## src/rtl/cpu_pkg.sv

```systemverilog
// Shared types and constants for the boot-time instruction-memory loader.
package cpu_pkg;

    localparam int LEN_W          = 16;
    localparam int BYTES_PER_WORD = 4;

    typedef enum logic [2:0] {
        LEN_HI,
        LEN_LO,
        DATA,
        WRITE,
        DONE,
        ERR
    } loaderState_e;

endpackage

```

## src/rtl/imem_loader_if.sv

```systemverilog
// Byte stream in, instruction-memory write port and CPU release out.
interface imem_loader_if #(parameter int ADDR_W = 8) ();

    logic [7:0]        rx_data;
    logic              rx_valid;
    logic              rx_ready;
    logic              imem_we;
    logic [ADDR_W-1:0] imem_addr;
    logic [31:0]       imem_wdata;
    logic              cpu_reset;
    logic              done;
    logic              err;

    modport master (
        output rx_data, rx_valid,
        input  rx_ready, imem_we, imem_addr, imem_wdata, cpu_reset, done, err
    );

    modport slave (
        input  rx_data, rx_valid,
        output rx_ready, imem_we, imem_addr, imem_wdata, cpu_reset, done, err
    );

endinterface

```

## src/rtl/imem_word_packer.sv

```systemverilog
// Packs accepted bytes MSB-first into a 32-bit word.
// Latency: word updates at the accepting edge; wordFull flags the 4th byte combinationally.
// Backpressure: none of its own; shifts only when accept is high.
module imem_word_packer
    import cpu_pkg::*;
(
    input  logic        clk,
    input  logic        reset,
    input  logic [7:0]  dataByte,
    input  logic        accept,
    input  logic        clear,
    output logic [31:0] word,
    output logic        wordFull
);

    logic [1:0] byteCnt;

    assign wordFull = accept && (byteCnt == 2'(BYTES_PER_WORD - 1));

    always_ff @(posedge clk or negedge reset) begin
        if (!reset) begin
            word    <= '0;
            byteCnt <= '0;
        end else if (clear) begin
            word    <= '0;
            byteCnt <= '0;
        end else if (accept) begin
            word    <= {word[23:0], dataByte};
            byteCnt <= byteCnt + 2'd1;
        end
    end

endmodule

```

## src/rtl/imem_loader.sv

```systemverilog
// Loads a length-prefixed big-endian image into instruction memory, then releases the CPU.
// Latency: one WRITE cycle after each 4th byte; done/cpu_reset rise on the edge ending the last write.
// Backpressure: rx_ready low during WRITE, DONE and ERR; the sender holds its byte.
module imem_loader
    import cpu_pkg::*;
#(
    parameter int ADDR_W = 8
) (
    input  logic          clk,
    input  logic          reset,
    imem_loader_if.slave  bus
);

    localparam int MAX_WORDS = 2 ** ADDR_W;

    loaderState_e      state;
    logic [7:0]        lenHi;
    logic [LEN_W-1:0]  nWords;
    logic [LEN_W-1:0]  lenWord;
    logic [ADDR_W:0]   wordCnt;
    logic              imemWe;
    logic [ADDR_W-1:0] imemAddr;
    logic              cpuReset;
    logic              doneR;
    logic              errR;
    logic              accept;
    logic [31:0]       packedWord;
    logic              wordFull;

    // Gated by reset so the sender never sees ready while the loader is held.
    assign bus.rx_ready = reset && (state == LEN_HI || state == LEN_LO || state == DATA);
    assign accept       = bus.rx_valid && bus.rx_ready;
    assign lenWord      = {lenHi, bus.rx_data};

    assign bus.imem_we    = imemWe;
    assign bus.imem_addr  = imemAddr;
    assign bus.imem_wdata = packedWord;
    assign bus.cpu_reset  = cpuReset;
    assign bus.done       = doneR;
    assign bus.err        = errR;

    imem_word_packer u_packer (
        .clk      (clk),
        .reset    (reset),
        .dataByte (bus.rx_data),
        .accept   (accept && state == DATA),
        .clear    (accept && state == LEN_LO),
        .word     (packedWord),
        .wordFull (wordFull)
    );

    always_ff @(posedge clk or negedge reset) begin
        if (!reset) begin
            state    <= LEN_HI;
            lenHi    <= '0;
            nWords   <= '0;
            wordCnt  <= '0;
            imemWe   <= 1'b0;
            imemAddr <= '0;
            cpuReset <= 1'b0;
            doneR    <= 1'b0;
            errR     <= 1'b0;
        end else begin
            case (state)
                LEN_HI: begin
                    if (accept) begin
                        lenHi <= bus.rx_data;
                        state <= LEN_LO;
                    end
                end
                LEN_LO: begin
                    if (accept) begin
                        nWords  <= lenWord;
                        wordCnt <= '0;
                        if (lenWord == '0) begin
                            state    <= DONE;
                            doneR    <= 1'b1;
                            cpuReset <= 1'b1;
                        end else if (lenWord > LEN_W'(MAX_WORDS)) begin
                            state <= ERR;
                            errR  <= 1'b1;
                        end else begin
                            state <= DATA;
                        end
                    end
                end
                DATA: begin
                    if (wordFull) begin
                        state    <= WRITE;
                        imemWe   <= 1'b1;
                        imemAddr <= wordCnt[ADDR_W-1:0];
                    end
                end
                WRITE: begin
                    imemWe  <= 1'b0;
                    wordCnt <= wordCnt + 1'b1;
                    if (LEN_W'(wordCnt) == nWords - LEN_W'(1)) begin
                        state    <= DONE;
                        doneR    <= 1'b1;
                        cpuReset <= 1'b1;
                    end else begin
                        state <= DATA;
                    end
                end
                DONE:    state <= DONE;
                ERR:     state <= ERR;
                default: state <= LEN_HI;
            endcase
        end
    end

endmodule
```

## src/flat_wrapper.sv

```systemverilog
// flat-port wrapper written by rule: the top's interface ports become plain ports
module imem_loader_flat import cpu_pkg::*;
#(
    parameter int ADDR_W = 8
)
  (clk, reset, bus_rx_data, bus_rx_valid, bus_rx_ready, bus_imem_we, bus_imem_addr, bus_imem_wdata, bus_cpu_reset, bus_done, bus_err);
  imem_loader_if #(.ADDR_W(ADDR_W)) bus_i ();
  input  logic clk;
  input  logic reset;
  input wire logic [$bits(bus_i.rx_data)-1:0] bus_rx_data;
  input wire logic [$bits(bus_i.rx_valid)-1:0] bus_rx_valid;
  output wire logic [$bits(bus_i.rx_ready)-1:0] bus_rx_ready;
  output wire logic [$bits(bus_i.imem_we)-1:0] bus_imem_we;
  output wire logic [$bits(bus_i.imem_addr)-1:0] bus_imem_addr;
  output wire logic [$bits(bus_i.imem_wdata)-1:0] bus_imem_wdata;
  output wire logic [$bits(bus_i.cpu_reset)-1:0] bus_cpu_reset;
  output wire logic [$bits(bus_i.done)-1:0] bus_done;
  output wire logic [$bits(bus_i.err)-1:0] bus_err;
  assign bus_i.rx_data = bus_rx_data;
  assign bus_i.rx_valid = bus_rx_valid;
  assign bus_rx_ready = bus_i.rx_ready;
  assign bus_imem_we = bus_i.imem_we;
  assign bus_imem_addr = bus_i.imem_addr;
  assign bus_imem_wdata = bus_i.imem_wdata;
  assign bus_cpu_reset = bus_i.cpu_reset;
  assign bus_done = bus_i.done;
  assign bus_err = bus_i.err;
  imem_loader #(.ADDR_W(ADDR_W)) u_core (.clk(clk), .reset(reset), .bus(bus_i));
endmodule
```

## config.mk

```make
export PLATFORM = ihp-sg13g2
export DESIGN_NAME = imem_loader_flat
export DESIGN_NICKNAME = d
export VERILOG_FILES = /design/src/rtl/cpu_pkg.sv /design/src/rtl/imem_loader_if.sv /design/src/rtl/imem_word_packer.sv /design/src/rtl/imem_loader.sv /design/src/flat_wrapper.sv
export SDC_FILE = /design/constraint.sdc
export NUM_CORES = 1
export LEC_CHECK = 0
export BUFFER_PORTS_ARGS = -buffer_cell sg13g2_buf_2
export CORE_MARGIN = 24
export CORE_UTILIZATION = 55
export CTS_CLUSTER_DIAMETER = 100
export DETAILED_ROUTE_END_ITERATION = 10
export PLACE_DENSITY = 0.83
export SLEW_MARGIN = 20
export SYNTH_ARGS = -nofsm -noshare
export SYNTH_HDL_FRONTEND = slang
export SYNTH_SLANG_ARGS = --single-unit
```

## constraint.sdc

```tcl
create_clock -name clk -period 2.86 [get_ports clk]
set_input_delay 0 -clock clk [delete_from_list [all_inputs] [get_ports clk]]
set_output_delay 0 -clock clk [all_outputs]
set_load 0.01 [all_outputs]
```

## ihp-sg13g2_excerpts/config.mk

```make
# From ihp-sg13g2/config.mk (excerpt)
# A value set with ?= is a default, which the design's own settings replace.
export DONT_USE_CELLS += \
sg13g2_lgcp_1 \
sg13g2_sighold \
sg13g2_slgcp_1 \
sg13g2_dfrbp_2
export IO_PLACER_V ?= Metal2
export IO_PLACER_H ?= Metal3
export MIN_ROUTING_LAYER    ?= Metal2
export MAX_ROUTING_LAYER    ?= Metal5
```

## ihp-sg13g2_excerpts/tech.lef

```lef
# From ihp-sg13g2/lef/sg13g2_tech.lef (excerpt)
LAYER Metal1
  TYPE ROUTING ;
  DIRECTION HORIZONTAL ;
  PITCH 0.42 ;
  WIDTH 0.16 ;
END Metal1
LAYER Metal2
  TYPE ROUTING ;
  DIRECTION VERTICAL ;
  PITCH 0.48 ;
  WIDTH 0.20 ;
END Metal2
LAYER Metal3
  TYPE ROUTING ;
  DIRECTION HORIZONTAL ;
  PITCH 0.42 ;
  WIDTH 0.20 ;
END Metal3
LAYER Metal4
  TYPE ROUTING ;
  DIRECTION VERTICAL ;
  PITCH 0.48 ;
  WIDTH 0.20 ;
END Metal4
LAYER Metal5
  TYPE ROUTING ;
  DIRECTION HORIZONTAL ;
  PITCH 0.42 ;
  WIDTH 0.20 ;
END Metal5
# From ihp-sg13g2/lef/sg13g2_stdcell.lef (excerpt)
SITE CoreSite
  CLASS CORE ;
  SIZE 0.48 BY 3.78 ;
END CoreSite
```

## ihp-sg13g2_excerpts/setRC.tcl

```tcl
# From ihp-sg13g2/setRC.tcl (excerpt)
# Resistance in kohm and capacitance in pF, per um of wire. Final timing uses extracted values instead.
set_layer_rc -layer Metal2 -resistance 2.53519E-03 -capacitance 1.69121E-04
set_layer_rc -layer Metal3 -resistance 1.54329E-03 -capacitance 1.82832E-04
set_layer_rc -layer Metal4 -resistance 6.31424E-04 -capacitance 1.66454E-04
set_layer_rc -layer Metal5 -resistance 6.84051E-04 -capacitance 8.57431E-05
set_wire_rc -signal -resistance 2.07259E-03 -capacitance 1.73072E-04
set_wire_rc -clock -resistance 2.48603E-03 -capacitance 1.44812E-04
```

## ihp-sg13g2_excerpts/cells.lib

```liberty
/* Parts of the Liberty data used for synthesis and timing (excerpt, values as in the source). It
   holds, for a selection of cell families, the type with the most total area after synthesis (run
   1). Some cells of the worst setup path after synthesis (run 1) are included. Some of that path's
   arcs have their delay table, in full. Of an arc's conditions, only those that set its delay on
   the path are kept. Other cells, attributes and tables are omitted. */
/* ihp-sg13g2/lib/sg13g2_stdcell_typ_1p20V_25C.lib */
library (sg13g2_stdcell_typ_1p20V_25C) {
  delay_model : table_lookup;
  capacitive_load_unit (1,pf);
  leakage_power_unit : "1pW";
  time_unit : "1ns";
  voltage_unit : "1V";
  nom_temperature : 25;
  nom_voltage : 1.2;
  operating_conditions (sg13g2_stdcell_typ_1p20V_25C) {
    process : 1;
    temperature : 25;
    voltage : 1.2;
  }
  lu_table_template (TIMING_DELAY_7x7ds1) {
    variable_1 : input_net_transition;
    variable_2 : total_output_net_capacitance;
  }
  cell (sg13g2_dfrbpq_1) {
    area : 48.9888;
    cell_leakage_power : 510.516;
    pin (Q) {
      direction : "output";
      function : "IQ";
      max_capacitance : 0.3;
    }
    pin (CLK) {
      direction : "input";
      capacitance : 0.00276968;
      rise_capacitance : 0.00296935;
      fall_capacitance : 0.00253673;
    }
    pin (D) {
      direction : "input";
      capacitance : 0.00141962;
      rise_capacitance : 0.00140953;
      fall_capacitance : 0.00142972;
    }
    pin (RESET_B) {
      direction : "input";
      capacitance : 0.00508666;
      rise_capacitance : 0.00509659;
      fall_capacitance : 0.00507838;
    }
    ff (IQ,IQN) {
      clear : "RESET_B'";
      clocked_on : "CLK";
      next_state : "D";
    }
  }
  cell (sg13g2_mux2_1) {
    area : 18.144;
    cell_leakage_power : 246.339;
    pin (X) {
      direction : "output";
      function : "(!S*A0)+(S*A1)";
      max_capacitance : 0.3;
    }
    pin (A0) {
      direction : "input";
      capacitance : 0.00278055;
      rise_capacitance : 0.00282301;
      fall_capacitance : 0.00273808;
    }
    pin (A1) {
      direction : "input";
      capacitance : 0.00288461;
      rise_capacitance : 0.0029269;
      fall_capacitance : 0.00284232;
    }
    pin (S) {
      direction : "input";
      capacitance : 0.00505031;
      rise_capacitance : 0.00509659;
      fall_capacitance : 0.00500403;
    }
  }
  cell (sg13g2_mux2_2) {
    area : 19.9584;
    pin (X) {
      direction : "output";
      function : "(!S*A0)+(S*A1)";
      max_capacitance : 0.6;
      timing () {
        related_pin : "S";
        timing_sense : negative_unate;
        timing_type : combinational;
        when : "(A0 * !A1)";
        cell_fall (TIMING_DELAY_7x7ds1) {
          index_1 ("0.0186, 0.0966, 0.174, 0.3294, 0.6408, 1.263, 2.5074");
          index_2 ("0.001, 0.0468, 0.078, 0.1296, 0.216, 0.36, 0.6");
          values ( \
            "0.15996, 0.238554, 0.27659, 0.335951, 0.43254, 0.592519, 0.858846", \
            "0.193317, 0.272163, 0.310003, 0.369416, 0.466192, 0.626262, 0.892759", \
            "0.214624, 0.293276, 0.331283, 0.390525, 0.48729, 0.647503, 0.913652", \
            "0.245266, 0.323874, 0.36169, 0.42102, 0.517797, 0.677954, 0.944068", \
            "0.28999, 0.36845, 0.406695, 0.465923, 0.56268, 0.722743, 0.98889", \
            "0.352524, 0.431608, 0.469421, 0.528779, 0.62552, 0.785975, 1.05203", \
            "0.437078, 0.517357, 0.555379, 0.61486, 0.71183, 0.872073, 1.13843" \
          );
        }
      }
    }
    pin (A0) {
      direction : "input";
      capacitance : 0.00277208;
      rise_capacitance : 0.00281155;
      fall_capacitance : 0.0027326;
    }
    pin (A1) {
      direction : "input";
      capacitance : 0.00287527;
      rise_capacitance : 0.00291488;
      fall_capacitance : 0.00283566;
    }
    pin (S) {
      direction : "input";
      capacitance : 0.00504218;
      rise_capacitance : 0.0050886;
      fall_capacitance : 0.00499575;
    }
  }
  cell (sg13g2_nand2_1) {
    area : 7.2576;
    cell_leakage_power : 81.2456;
    pin (Y) {
      direction : "output";
      function : "!(A*B)";
      max_capacitance : 0.3;
    }
    pin (A) {
      direction : "input";
      capacitance : 0.00288593;
      rise_capacitance : 0.00292764;
      fall_capacitance : 0.00284422;
    }
    pin (B) {
      direction : "input";
      capacitance : 0.00297812;
      rise_capacitance : 0.00309603;
      fall_capacitance : 0.0028602;
    }
  }
  cell (sg13g2_nor3_2) {
    area : 16.3296;
    pin (Y) {
      direction : "output";
      function : "!(A+B+C)";
      max_capacitance : 0.6;
      timing () {
        related_pin : "C";
        timing_sense : negative_unate;
        timing_type : combinational;
        cell_rise (TIMING_DELAY_7x7ds1) {
          index_1 ("0.0186, 0.0966, 0.174, 0.3294, 0.6408, 1.263, 2.5074");
          index_2 ("0.001, 0.0468, 0.078, 0.1296, 0.216, 0.36, 0.6");
          values ( \
            "0.0462979, 0.253526, 0.390759, 0.617562, 0.997037, 1.62928, 2.68308", \
            "0.0695274, 0.282839, 0.420789, 0.648393, 1.02916, 1.66096, 2.71514", \
            "0.0837911, 0.313448, 0.451341, 0.678827, 1.05892, 1.69223, 2.74592", \
            "0.103388, 0.372808, 0.514885, 0.74282, 1.1224, 1.75539, 2.80949", \
            "0.131708, 0.469908, 0.631673, 0.872589, 1.25616, 1.88833, 2.94145", \
            "0.171893, 0.606864, 0.806901, 1.08925, 1.50625, 2.1514, 3.20189", \
            "0.229713, 0.794729, 1.05377, 1.40776, 1.91268, 2.63493, 3.73142" \
          );
        }
      }
    }
    pin (A) {
      direction : "input";
      capacitance : 0.00575969;
      rise_capacitance : 0.00569391;
      fall_capacitance : 0.00582547;
    }
    pin (B) {
      direction : "input";
      capacitance : 0.0057518;
      rise_capacitance : 0.00575015;
      fall_capacitance : 0.00575344;
    }
    pin (C) {
      direction : "input";
      capacitance : 0.00557185;
      rise_capacitance : 0.00574315;
      fall_capacitance : 0.00540054;
    }
  }
  cell (sg13g2_o21ai_1) {
    area : 9.072;
    cell_leakage_power : 126.64;
    pin (Y) {
      direction : "output";
      function : "!((A1+A2)*B1)";
      max_capacitance : 0.3;
    }
    pin (A1) {
      direction : "input";
      capacitance : 0.00337155;
      rise_capacitance : 0.00346418;
      fall_capacitance : 0.00327892;
    }
    pin (A2) {
      direction : "input";
      capacitance : 0.0033406;
      rise_capacitance : 0.00352754;
      fall_capacitance : 0.00315366;
    }
    pin (B1) {
      direction : "input";
      capacitance : 0.00320963;
      rise_capacitance : 0.00329962;
      fall_capacitance : 0.00311964;
    }
  }
  cell (sg13g2_or3_2) {
    area : 14.5152;
    pin (X) {
      direction : "output";
      function : "(A+B+C)";
      max_capacitance : 0.6;
      timing () {
        related_pin : "C";
        timing_sense : positive_unate;
        timing_type : combinational;
        cell_fall (TIMING_DELAY_7x7ds1) {
          index_1 ("0.0186, 0.0966, 0.174, 0.3294, 0.6408, 1.263, 2.5074");
          index_2 ("0.001, 0.0468, 0.078, 0.1296, 0.216, 0.36, 0.6");
          values ( \
            "0.14715, 0.238257, 0.279294, 0.340483, 0.438591, 0.598889, 0.86539", \
            "0.176926, 0.267841, 0.309214, 0.370601, 0.46869, 0.629068, 0.895195", \
            "0.204113, 0.29589, 0.336976, 0.398735, 0.496968, 0.657509, 0.925375", \
            "0.248011, 0.342316, 0.383738, 0.445965, 0.544819, 0.705832, 0.972236", \
            "0.312144, 0.412089, 0.45431, 0.516736, 0.615186, 0.776284, 1.04263", \
            "0.394661, 0.50913, 0.552469, 0.617019, 0.712587, 0.872706, 1.13856", \
            "0.506949, 0.639821, 0.688314, 0.752884, 0.856087, 1.0158, 1.28081" \
          );
        }
      }
    }
    pin (A) {
      direction : "input";
      capacitance : 0.00258569;
      rise_capacitance : 0.00259398;
      fall_capacitance : 0.00257739;
    }
    pin (B) {
      direction : "input";
      capacitance : 0.00252154;
      rise_capacitance : 0.00255633;
      fall_capacitance : 0.00248675;
    }
    pin (C) {
      direction : "input";
      capacitance : 0.00239671;
      rise_capacitance : 0.002495;
      fall_capacitance : 0.00229842;
    }
  }
}
```

=== Word level (Yosys, flattened, before mapping) ===
Cells that the tools add are included.

* Bits in registers: 81
* Input bits: 11
* Output and inout bits: 45
* Logic and storage cells: 66

* Add/subtract/negate cells: 3
* Magnitude comparators: 1
* Eq/ne operators: 12
* Multiplexer cells: 19
* Bitwise operators: 1
* Reductions and logical operators: 20

{| class="wikitable"
|+ Operator list
! cell !! number
|-
| 32-bit 2-to-1 mux || 2
|-
| 3-bit 2-to-1 mux || 6
|-
| 3-bit one-hot mux with 6 select lines || 1
|-
| 9-bit one-hot mux with 2 select lines || 1
|-
| 9-bit by 16-bit == test with 1-bit output || 1
|-
| 16-bit by 9-bit greater-than comparator with 1-bit output, second input constant || 1
|-
| 16-bit zero test || 1
|-
| 16-bit by 1-bit subtractor with 16-bit output, second input constant || 1
|-
| 2-bit AND reduction || 5
|-
| 9-bit by 1-bit adder with 9-bit output, second input constant || 1
|-
| 9-bit 2-to-1 mux || 1
|-
| 4-bit AND reduction || 2
|-
| 3-bit by 2-bit == test with 1-bit output, second input constant || 2
|-
| 3-bit == test, second input constant || 2
|-
| 2-bit by 1-bit != test with 1-bit output, second input constant || 3
|-
| 2-bit nonzero test || 3
|-
| 1-bit logical AND || 5
|-
| 1-bit 2-to-1 mux || 4
|-
| 2-bit 2-to-1 mux || 2
|-
| 2-bit != test, second input constant || 2
|-
| 1-bit one-hot mux with 2 select lines || 2
|-
| 3-bit by 1-bit == test with 1-bit output, second input constant || 1
|-
| 3-bit zero test || 1
|-
| 3-bit AND reduction || 1
|-
| 4 further kinds || 5
|}

=== Depth between registers and ports, before layout ===
Gate-level depths: netlist (run 1).

* Depth in word-level cells: 9
* Mapped depth: 7
* Depth with buffers taken out: 6

=== Cells and area by module ===
From an unflattened synthesis (run 1), not the netlist that was laid out.

* Cells, all modules: 363
* Area, all modules: 6,989.0 µm²

{| class="wikitable"
|+ Modules (own cells, without submodules)
! module !! instances !! cells an instance !! area an instance (µm²) !! sequential area each (µm²)
|-
| imem_loader || 1 || 215 || 4,174.9 || 2,302.5
|-
| imem_word_packer || 1 || 148 || 2,814.1 || 1,665.6
|}

=== Least setup slack after synthesis (run 1) ===
Ideal clock, no wire load.

* Path type: reg2reg
* From: register u_core.nWords[0]
* To: register u_core.cpuReset, in the netlist u_core.bus.cpu_reset
* Library setup time: 128 ps
* Data arrival time: 1,076 ps
* Required time: 2,732 ps
* Setup slack: 1,656 ps
* Stages on the path, launching flop included: 7
* Path buffers: 0
* Period minus slack after synthesis: 1,204 ps
* Path through: dfrbpq_1 > or4_1 > nor3_2 > nor2b_2 > mux2_2 > or3_2 > o21ai_1

* Word-level cells in the longest chain between the ends: 4

{| class="wikitable"
|+ RTL lines
! item !! line !! RTL
|-
| start, declared || imem_loader.sv:18 || <nowiki>logic [LEN_W-1:0] nWords;</nowiki>
|-
| start signal, assigned || imem_loader.sv:73 || <nowiki>nWords <= lenWord;</nowiki>
|-
| 16-bit by 1-bit subtractor with 16-bit output || imem_loader.sv:97 || <nowiki>if (LEN_W'(wordCnt) == nWords - LEN_W'(1)) begin</nowiki>
|-
| 9-bit by 16-bit == test with 1-bit output || imem_loader.sv:97 ||
|-
| 2-bit by 1-bit != test with 1-bit output (no source line) || n/a ||
|-
| 4-bit AND reduction (no source line) || n/a ||
|-
| end signal, assigned || imem_loader.sv:60 || <nowiki>cpuReset <= 1'b0;</nowiki>
|-
| end signal, assigned || imem_loader.sv:78 || <nowiki>cpuReset <= 1'b1;</nowiki>
|-
| end signal, assigned || imem_loader.sv:100 || <nowiki>cpuReset <= 1'b1;</nowiki>
|-
| end, declared || imem_loader.sv:23 || <nowiki>logic cpuReset;</nowiki>
|}

No other way between the ends.
A chain may end at the register's enable or synchronous reset.

=== Final worst setup path (run 1) ===
* From: register u_core.state[0]
* To: register u_core.u_packer.word[1]

* Word-level cells in the longest chain between the ends: 7
* Elaborated cells on any way between the ends: 11
* Those cells by class: 2 x eq/ne; 1 x mux; 8 x reduce/logical

{| class="wikitable"
|+ RTL lines
! item !! line !! RTL
|-
| start, declared || imem_loader.sv:16 || <nowiki>loaderState_e state;</nowiki>
|-
| start signal, assigned || imem_loader.sv:54 || <nowiki>state <= LEN_HI;</nowiki>
|-
| start signal, assigned || imem_loader.sv:68 || <nowiki>state <= LEN_LO;</nowiki>
|-
| start signal, assigned || imem_loader.sv:76 || <nowiki>state <= DONE;</nowiki>
|-
| 3-bit by 1-bit == test with 1-bit output or 3-bit zero test (tied branches) || imem_loader.sv:31, imem_loader.sv:47 ||
|-
| 1-bit logical OR (2 in a row) || imem_loader.sv:31 || <nowiki>assign bus.rx_ready = reset && (state == LEN_HI || state == LEN_LO || state == DATA);</nowiki>
|-
| 1-bit logical AND || imem_loader.sv:31 ||
|-
| 1-bit logical AND || imem_loader.sv:32 || <nowiki>assign accept = bus.rx_valid && bus.rx_ready;</nowiki>
|-
| 1-bit logical AND (on tied branches) || imem_loader.sv:47, imem_loader.sv:46 ||
|-
| 32-bit 2-to-1 mux or 2-bit nonzero test (tied branches) || n/a ||
|-
| end signal, assigned || imem_word_packer.sv:28 || <nowiki>word <= {word[23:0], dataByte};</nowiki>
|-
| end, declared || imem_word_packer.sv:12 || <nowiki>output logic [31:0] word,</nowiki>
|}

Parallel ways exist; a longest one is shown, timed or not.

=== Cells and area after synthesis (run 1), for the excerpt's cell types ===
{| class="wikitable"
|+ Instances and area
! cell !! number !! area of all instances (µm²)
|-
| dfrbpq_1 || 81 || 3,968.1
|-
| mux2_1 || 25 || 453.6
|-
| nand2_1 || 56 || 406.4
|-
| o21ai_1 || 41 || 372.0
|-
| mux2_2 || 2 || 39.9
|-
| or3_2 || 2 || 29.0
|-
| nor3_2 || 1 || 16.3
|-
| other types (23) || 153 || 1,373.5
|-
| all cells || 361 || 6,658.8
|}

=== Worst setup path after synthesis (run 1), arc by arc ===
Ideal clock, no wire load.

* Path type: reg2reg
* Launch clock arrival: 0.0000 ns

{| class="wikitable"
|+ Arcs
! cell !! arc !! edges !! input transition (ns) !! fanout !! output load (pF) !! cell delay (ns)
|-
| dfrbpq_1 || CLK -> Q || rise -> fall || 0.0000 || 6 || 0.0170 || 0.1844
|-
| or4_1 || A -> X || fall -> fall || 0.0603 || 3 || 0.0132 || 0.2478
|-
| nor3_2 || C -> Y || fall -> rise || 0.0748 || 3 || 0.0086 || 0.0983
|-
| nor2b_2 || B_N -> Y || rise -> rise || 0.0977 || 1 || 0.0051 || 0.1290
|-
| mux2_2 || S -> X || rise -> fall || 0.0449 || 2 || 0.0051 || 0.1783
|-
| or3_2 || C -> X || fall -> fall || 0.0402 || 2 || 0.0063 || 0.1659
|-
| o21ai_1 || A2 -> Y || fall -> rise || 0.0463 || 1 || 0.0014 || 0.0719
|}

* Data arrival time: 1.0757 ns
* Required time: 2.7319 ns
* Setup slack: 1.6563 ns

==> results of run 1 <==
[what timing repair did]
item	CTS	global route
endpoints found under the hold margin	27	0
hold buffers	9	0
gates resized for setup	0	0
[power groups by stage]
stage / Sequential (uW) / Clock (uW) / Combinational [uW]
finish: 1990 / 743 / 405
global placement: 1990 / 0 / 375
global route: 2010 / 799 / 446
CTS: 1990 / 748 / 401
floorplan: 1950 / 0 / 319
detailed placement: 2000 / 0 / 392
[worst max-delay path by stage]
stage                           startpoint                        to  slack (ns)  cells past startpoint
final                      u_core.state[0]   u_core.u_packer.word[1]        1.23                      8
after global routing       u_core.state[1]   u_core.bus.imem_addr[4]        1.07                      5
after CTS                  u_core.state[1]  u_core.u_packer.word[31]        1.25                      6
after detailed placement   u_core.state[1]  u_core.u_packer.word[31]        1.28                      6
after global placement     u_core.state[1]  u_core.u_packer.word[14]        1.35                      6
after floorplan           u_core.nWords[0]      u_core.bus.cpu_reset        1.66                      6
[per-stage QoR]
stage                     instances  hold WS, ns
final                           470       0.0561
after global routing            470       0.0843
after CTS                       470       0.0396
after detailed placement        429        0.212
after global placement          429        0.207
after floorplan                 361       0.0694
[critical path: cells and delay by family, from the launching register on]
family          cells  cell delay, ns
compound gates      1            0.06
simple gates        2            0.28
buf+inv             5            0.90
flops               1            0.26
[flip-flops by register name, indices dropped and copies added (netlist names), 2 cells and up]
signal / flops
u_core.u_packer.byteCnt: 2
u_core.wordCnt: 9
u_core.u_packer.word: 32
u_core.lenHi: 8
u_core.state: 3
u_core.nWords: 16
u_core.bus.imem_addr: 8
[logic make-up after synthesis]
logic type      Yosys count  share of synthesized area
compound gates           74                      0.104
simple gates            126                      0.163
xor+xnor                  9                     0.0196
flops                    81                      0.596
mux                      27                     0.0741
buf+inv                  44                     0.0433
[cell type report]
class	count	area share
Inverter	25	0.0173
Clock inverter	15	0.0104
Sequential cell	81	0.505
Multi-Input combinational cell	236	0.306
Timing Repair Buffer	96	0.112
Clock buffer	17	0.0499
[placed cells by master (no fill, tap or decap), types with 4 or more instances in the layout]
master         count
buf_8             16
nor4_1             6
nor3_1             4
a21oi_1           27
mux2_1            25
buf_1             32
dlygate4sd3_1      9
buf_2             55
o21ai_1           41
inv_1             40
nand2_1           56
nor2_1            13
nand3_1           24
xnor2_1            7
nand2b_1           5
dfrbpq_1          81
[layer usage]
layer	share of wire	up-vias
Metal1	-	1500
Metal2	0.54	1382
Metal4	0.022	0
Metal3	0.43	68
Metal5	0	-
==> flow_summary.yaml, run 1 <==
status:
  status: "complete, but fails checks"
  violations: "fanout limit"
synthesis:
  ys.flop_type: "dfrbpq_1"
  synth.top_cell.area_share: 0.596
  yosysMostFrequentCell: "dfrbpq_1"
  synth_seq_cells: 81
  ys_warn_count: 1
  synth_area_per_cell_um2: 18.4
  ys_top_cells_by_area: "dfrbpq_1 60%, mux2_1 6.8%, nand2_1 6.1%, o21ai_1 5.6%, a21oi_1 3.7%"
  seq_area_frac_synth: 0.596
  syn_nets: 372
  synth.top_cells.by_count: "81 x dfrbpq_1, 56 x nand2_1, 41 x o21ai_1"
  synth_top_cell_by_area: "dfrbpq_1"
  synthCells: 361
  syn_area_mm2: 0.00666
  ys_types: 30
setup_path:
  crit_path_max_incr_delay_ns: 0.26
  required_ns: 3.06
  cp_max_fo: 8
  cp_slowest_cell: "dfrbpq_1"
  r2r_end: "u_core.u_packer.word[1]"
  crit_top_cell: "buf_1"
  end_kind: "flop"
  path_cells: "inv_1 -> nand3_1 -> buf_1 -> buf_1 -> buf_1 -> buf_1 -> nand3_1 -> o21ai_1"
  r2r_cells: 8
  worstSetupStartpointType: "flop"
  worstReg2RegStart: "u_core.state[0]"
  rrSetupSlack_ns: 1.23
  arrival_ns: 1.83
  worstSetupPathType: "flop to flop"
cts:
  clkLatencyLatePin_ns: 0.33
  h-tree-depth: 4
  root_buffer: "buf_4"
  postCtsSetupRepairBufs: 0
  clock_sinks: 81
  numCtsBuffers: 17
  clk_pin_slew_ns: 0.03
  cts_tree: "done"
  clockBufferDepth: 2
pwr:
  sequentialPowerShare: 0.634
  ir_drop_mv: 2.84
  swShare: 0.204
  power.internal_uw: 2490
  finalPower_uw: 3130
  p_sw_uw: 641
  comb_power_share: 0.129
  leakage_uw: 0.291
  power_density_mw_per_mm2: 399
  clkPwrFrac: 0.237
timing:
  final-setup-viol-count: 0
  fin_skew_ns: 0.00229
  rsz0062_at_grt: "false"
  finalWorstSetupSlack_ns: 1.23
  fmax_ghz: 0.613
  relSlewSlack: 0.773
  hold_viol: 0
  fin_tns_setup_ns: 0
  worst_slew_pin_slew_ns: 0.568
  period_share: 0.570
  fin_crit_ns: 1.63
  drv_fanout: 1
  slew_viol_final: 0
die:
  die-area_mm2: 0.0250
  row_count: 28
  die_y_um: 158
  die_w_um: 158
  start_util: 0.572
  core_area_mm2: 0.0116
  pin_count: 56
  tap-cell-count: 0
place:
  place_ws_ns: 1.28
  gp_congestion: 0.493
  dp_hpwl_mm: 9.49
  port_buffers: 55
  placed_area_mm2: 0.00724
global_routing:
  grt_pass1_wl_mm: 19.6
  grt_pass1_vias: 3002
  globalRoutemetal3Util: 0.108
  gr-max-usage-layer: "Metal2"
  antenna_found_initial: 0
  grt_util_metal2: 0.179
  grt_overflow: 0
  track_usage: 0.0698
  gr-usage-metal4: 0
  grt_max_degree: 17
worst_hold_path:
  min_from: "bus_rx_valid"
  holdPathEnd: "u_core.state[1]"
  hold_depth: 5
  hp-class: "input port to flop"
layout:
  area_delta_synth_final_pct: 18.0
  nFillCells: 518
  diodes: 0
  multiInputGateArea_mm2: 0.00240
  final_util: 0.675
  final_cell_area_mm2: 0.00786
  regArea_mm2: 0.00397
  nets: 468
  layout-drive-gt1-share: 0.166
routing:
  drtIter0Drc: 234
  wl_metal3_mm: 5.42
  drt-metal2-wl_mm: 6.80
  drt-total-wl_mm: 12.5
  viasPerCell: 6.28
  wl_per_cell_um: 26.6
  vias: 2950
  wl_metal4_um: 272
  ant_nets: 0
  post-route-drc-count: 0
  first_pass_iters: 4
run:
  cap_violations: 0
(Power assumes the default switching activity.)
==> run 2, diff against run 1 <==
==> constraint.sdc (replaced) <==
create_clock -name clk -period 1.55 [get_ports clk]
set_input_delay 0 -clock clk [delete_from_list [all_inputs] [get_ports clk]]
set_output_delay 0 -clock clk [all_outputs]
set_load 0.01 [all_outputs]
==> run 2 against run 1 <==
  * The run still ends with fanout limit unresolved
  * Register-to-register slack got worse by 1.1 ns
  * Via count fell by 1.8%
  * Clock skew is 0.0052 ns higher
  * Core utilization up 0.39 points
  * Global-route usage barely moved
  * First-iteration DRC count fell by 31%
  * Combinational power is 85% higher
  * Critical path depth is 2 lower
  * Clock power rose by 83%
  * Critical path type unchanged
  * Largest cell class unchanged
  * Largest power group unchanged
==> flow_summary.yaml, run 2 (synthesis results as in run 1) <==
setup_path:
  crit_top_cell: "buf_1"
  cp_max_fo: 8
  rrSetupSlack_ns: 0.16
  cp_top_family: "buffers and inverters"
  cp_slowest_cell: "nor3_1"
  crit_path_max_incr_delay_ns: 0.34
  path_buf_inv: 3
  arrival_ns: 1.60
  r2r_end: "u_core.u_packer.word[22]"
  worstReg2RegStart: "u_core.state[1]"
  required_ns: 1.77
  startpoint: "u_core.state[1]"
  worstSetupStartpointType: "flop"
  r2r_cells: 6
  worstSetupPathType: "flop to flop"
  end_kind: "flop"
  cp.depth: 6
  cp-endpoint: "u_core.u_packer.word[22]"
  path_cells: "inv_1 -> nand2b_1 -> nor3_1 -> buf_1 -> buf_1 -> a21oi_1"
die:
  pin_count: 56
  die_w_um: 158
  die-area_mm2: 0.0250
  tap-cell-count: 0
  die_y_um: 158
  row_count: 28
  start_util: 0.572
  core_area_mm2: 0.0116
timing:
  drv_fanout: 1
  fin_crit_ns: 1.39
  rsz0062_at_grt: "false"
  hold_viol: 0
  slew_viol_final: 0
  fin_tns_setup_ns: 0
  finalWorstSetupSlack_ns: 0.161
  fin_skew_ns: 0.00750
  period_share: 0.896
  final-setup-viol-count: 0
  fmax_ghz: 0.720
  worst_slew_pin_slew_ns: 0.409
  relSlewSlack: 0.837
  whs_ns: 0.0548
cts:
  postCtsSetupRepairBufs: 0
  clkLatencyLatePin_ns: 0.34
  clock_sinks: 81
  root_buffer: "buf_4"
  clockBufferDepth: 2
  cts_resized: 0
  cts_tree: "done"
  clk_pin_slew_ns: 0.04
  postCtsHoldBufs: 9
  h-tree-depth: 4
  numCtsBuffers: 17
global_routing:
  grt_max_degree: 17
  grt_pass1_vias: 3001
  track_usage: 0.0699
  grt_pass1_wl_mm: 19.5
  antenna_found_initial: 0
  grt_overflow: 0
place:
  gp_congestion: 0.481
  place_ws_ns: 0.203
  dp_hpwl_mm: 9.50
  port_buffers: 55
layout:
  diodes: 0
  final_cell_mix: "81 x dfrbpq_1, 56 x nand2_1, 56 x buf_2, 41 x o21ai_1, 40 x inv_1"
  largest_register: "u_core.u_packer.word"
  reg_top3: "u_core.u_packer.word x32, u_core.nWords x16, u_core.wordCnt x9"
  largest_reg_flops: 32
  nFillCells: 539
  final_common_cell: "dfrbpq_1"
  final_util: 0.679
  nets: 474
  area_delta_synth_final_pct: 18.7
  layout-drive-gt1-share: 0.166
routing:
  vias: 2898
  drtIter0Drc: 161
  viasPerCell: 6.09
  wl_per_cell_um: 25.6
  first_pass_iters: 4
  drt-total-wl_mm: 12.2
  ant_nets: 0
  post-route-drc-count: 0
pwr:
  power_density_mw_per_mm2: 731
  ir_drop_mv: 15.6
  finalPower_uw: 5770
  leakage_uw: 0.286
worst_hold_path:
  hp-class: "input port to flop"
  hold_depth: 5
status:
  violations: "fanout limit"
  status: "complete, but fails checks"
run:
  cap_violations: 0
## run 2: cell types whose count changed in the layout (fill, tap and decap cells not counted), sizes merged
cell | before | now
buf | 104 | 110
## run 2: power by group
group | switching (uW) | internal (uW)
clock network | 555 | 808
registers | 279 | 3380
logic | 339 | 410
total | 1170 | 4600
## run 2: final cells by class
class,instances,area (um^2),area share
flip-flops and latches,81,3970,0.502
multi-input cells,236,2400,0.304
repair buffers,102,924,0.117
clock buffers,17,392,0.0496
inverters,25,136,0.0172
clock inverters,15,81.6,0.0103
## run 2: per-layer routing
metal / wire length, um / up-vias / share of wire / global-route usage
Metal4: 296 / 0 / 0.024 / 0
Metal5: 0 / - / 0 / 0
Metal3: 5160 / 68 / 0.42 / 0.108
Metal2: 6720 / 1316 / 0.55 / 0.180
Metal1: - / 1514 / - / -
## run 2: worst min path at each step
stage	startpoint	to	slack [ns]
6_report	bus_rx_valid	u_core.state[1]	0.05
5_1_grt	bus_rx_valid	u_core.state[1]	0.06
4_1_cts	bus_rx_valid	u_core.state[1]	0.04
3_5_place_dp	bus_rx_data[1]	u_core.lenHi[1]	0.21
3_3_place_gp	bus_rx_data[0]	u_core.lenHi[0]	0.20
2_1_floorplan	reset	bus_rx_ready	0.07
## run 2: worst reg2reg max path, delay by kind of cell, from the launching register on
family                 cells  stage delay, ns
buffers and inverters      3            0.54
AO/OA/AOI/OAI              1            0.07
flip-flops                 1            0.22
AND/OR/NAND/NOR            2            0.43
## run 2: stage by stage
stage | instance area [um^2] | instances
global placement | 7280 | 435
floorplan | 6660 | 361
global route | 7900 | 476
CTS | 7900 | 476
finish | 7900 | 476
detailed placement | 7280 | 435
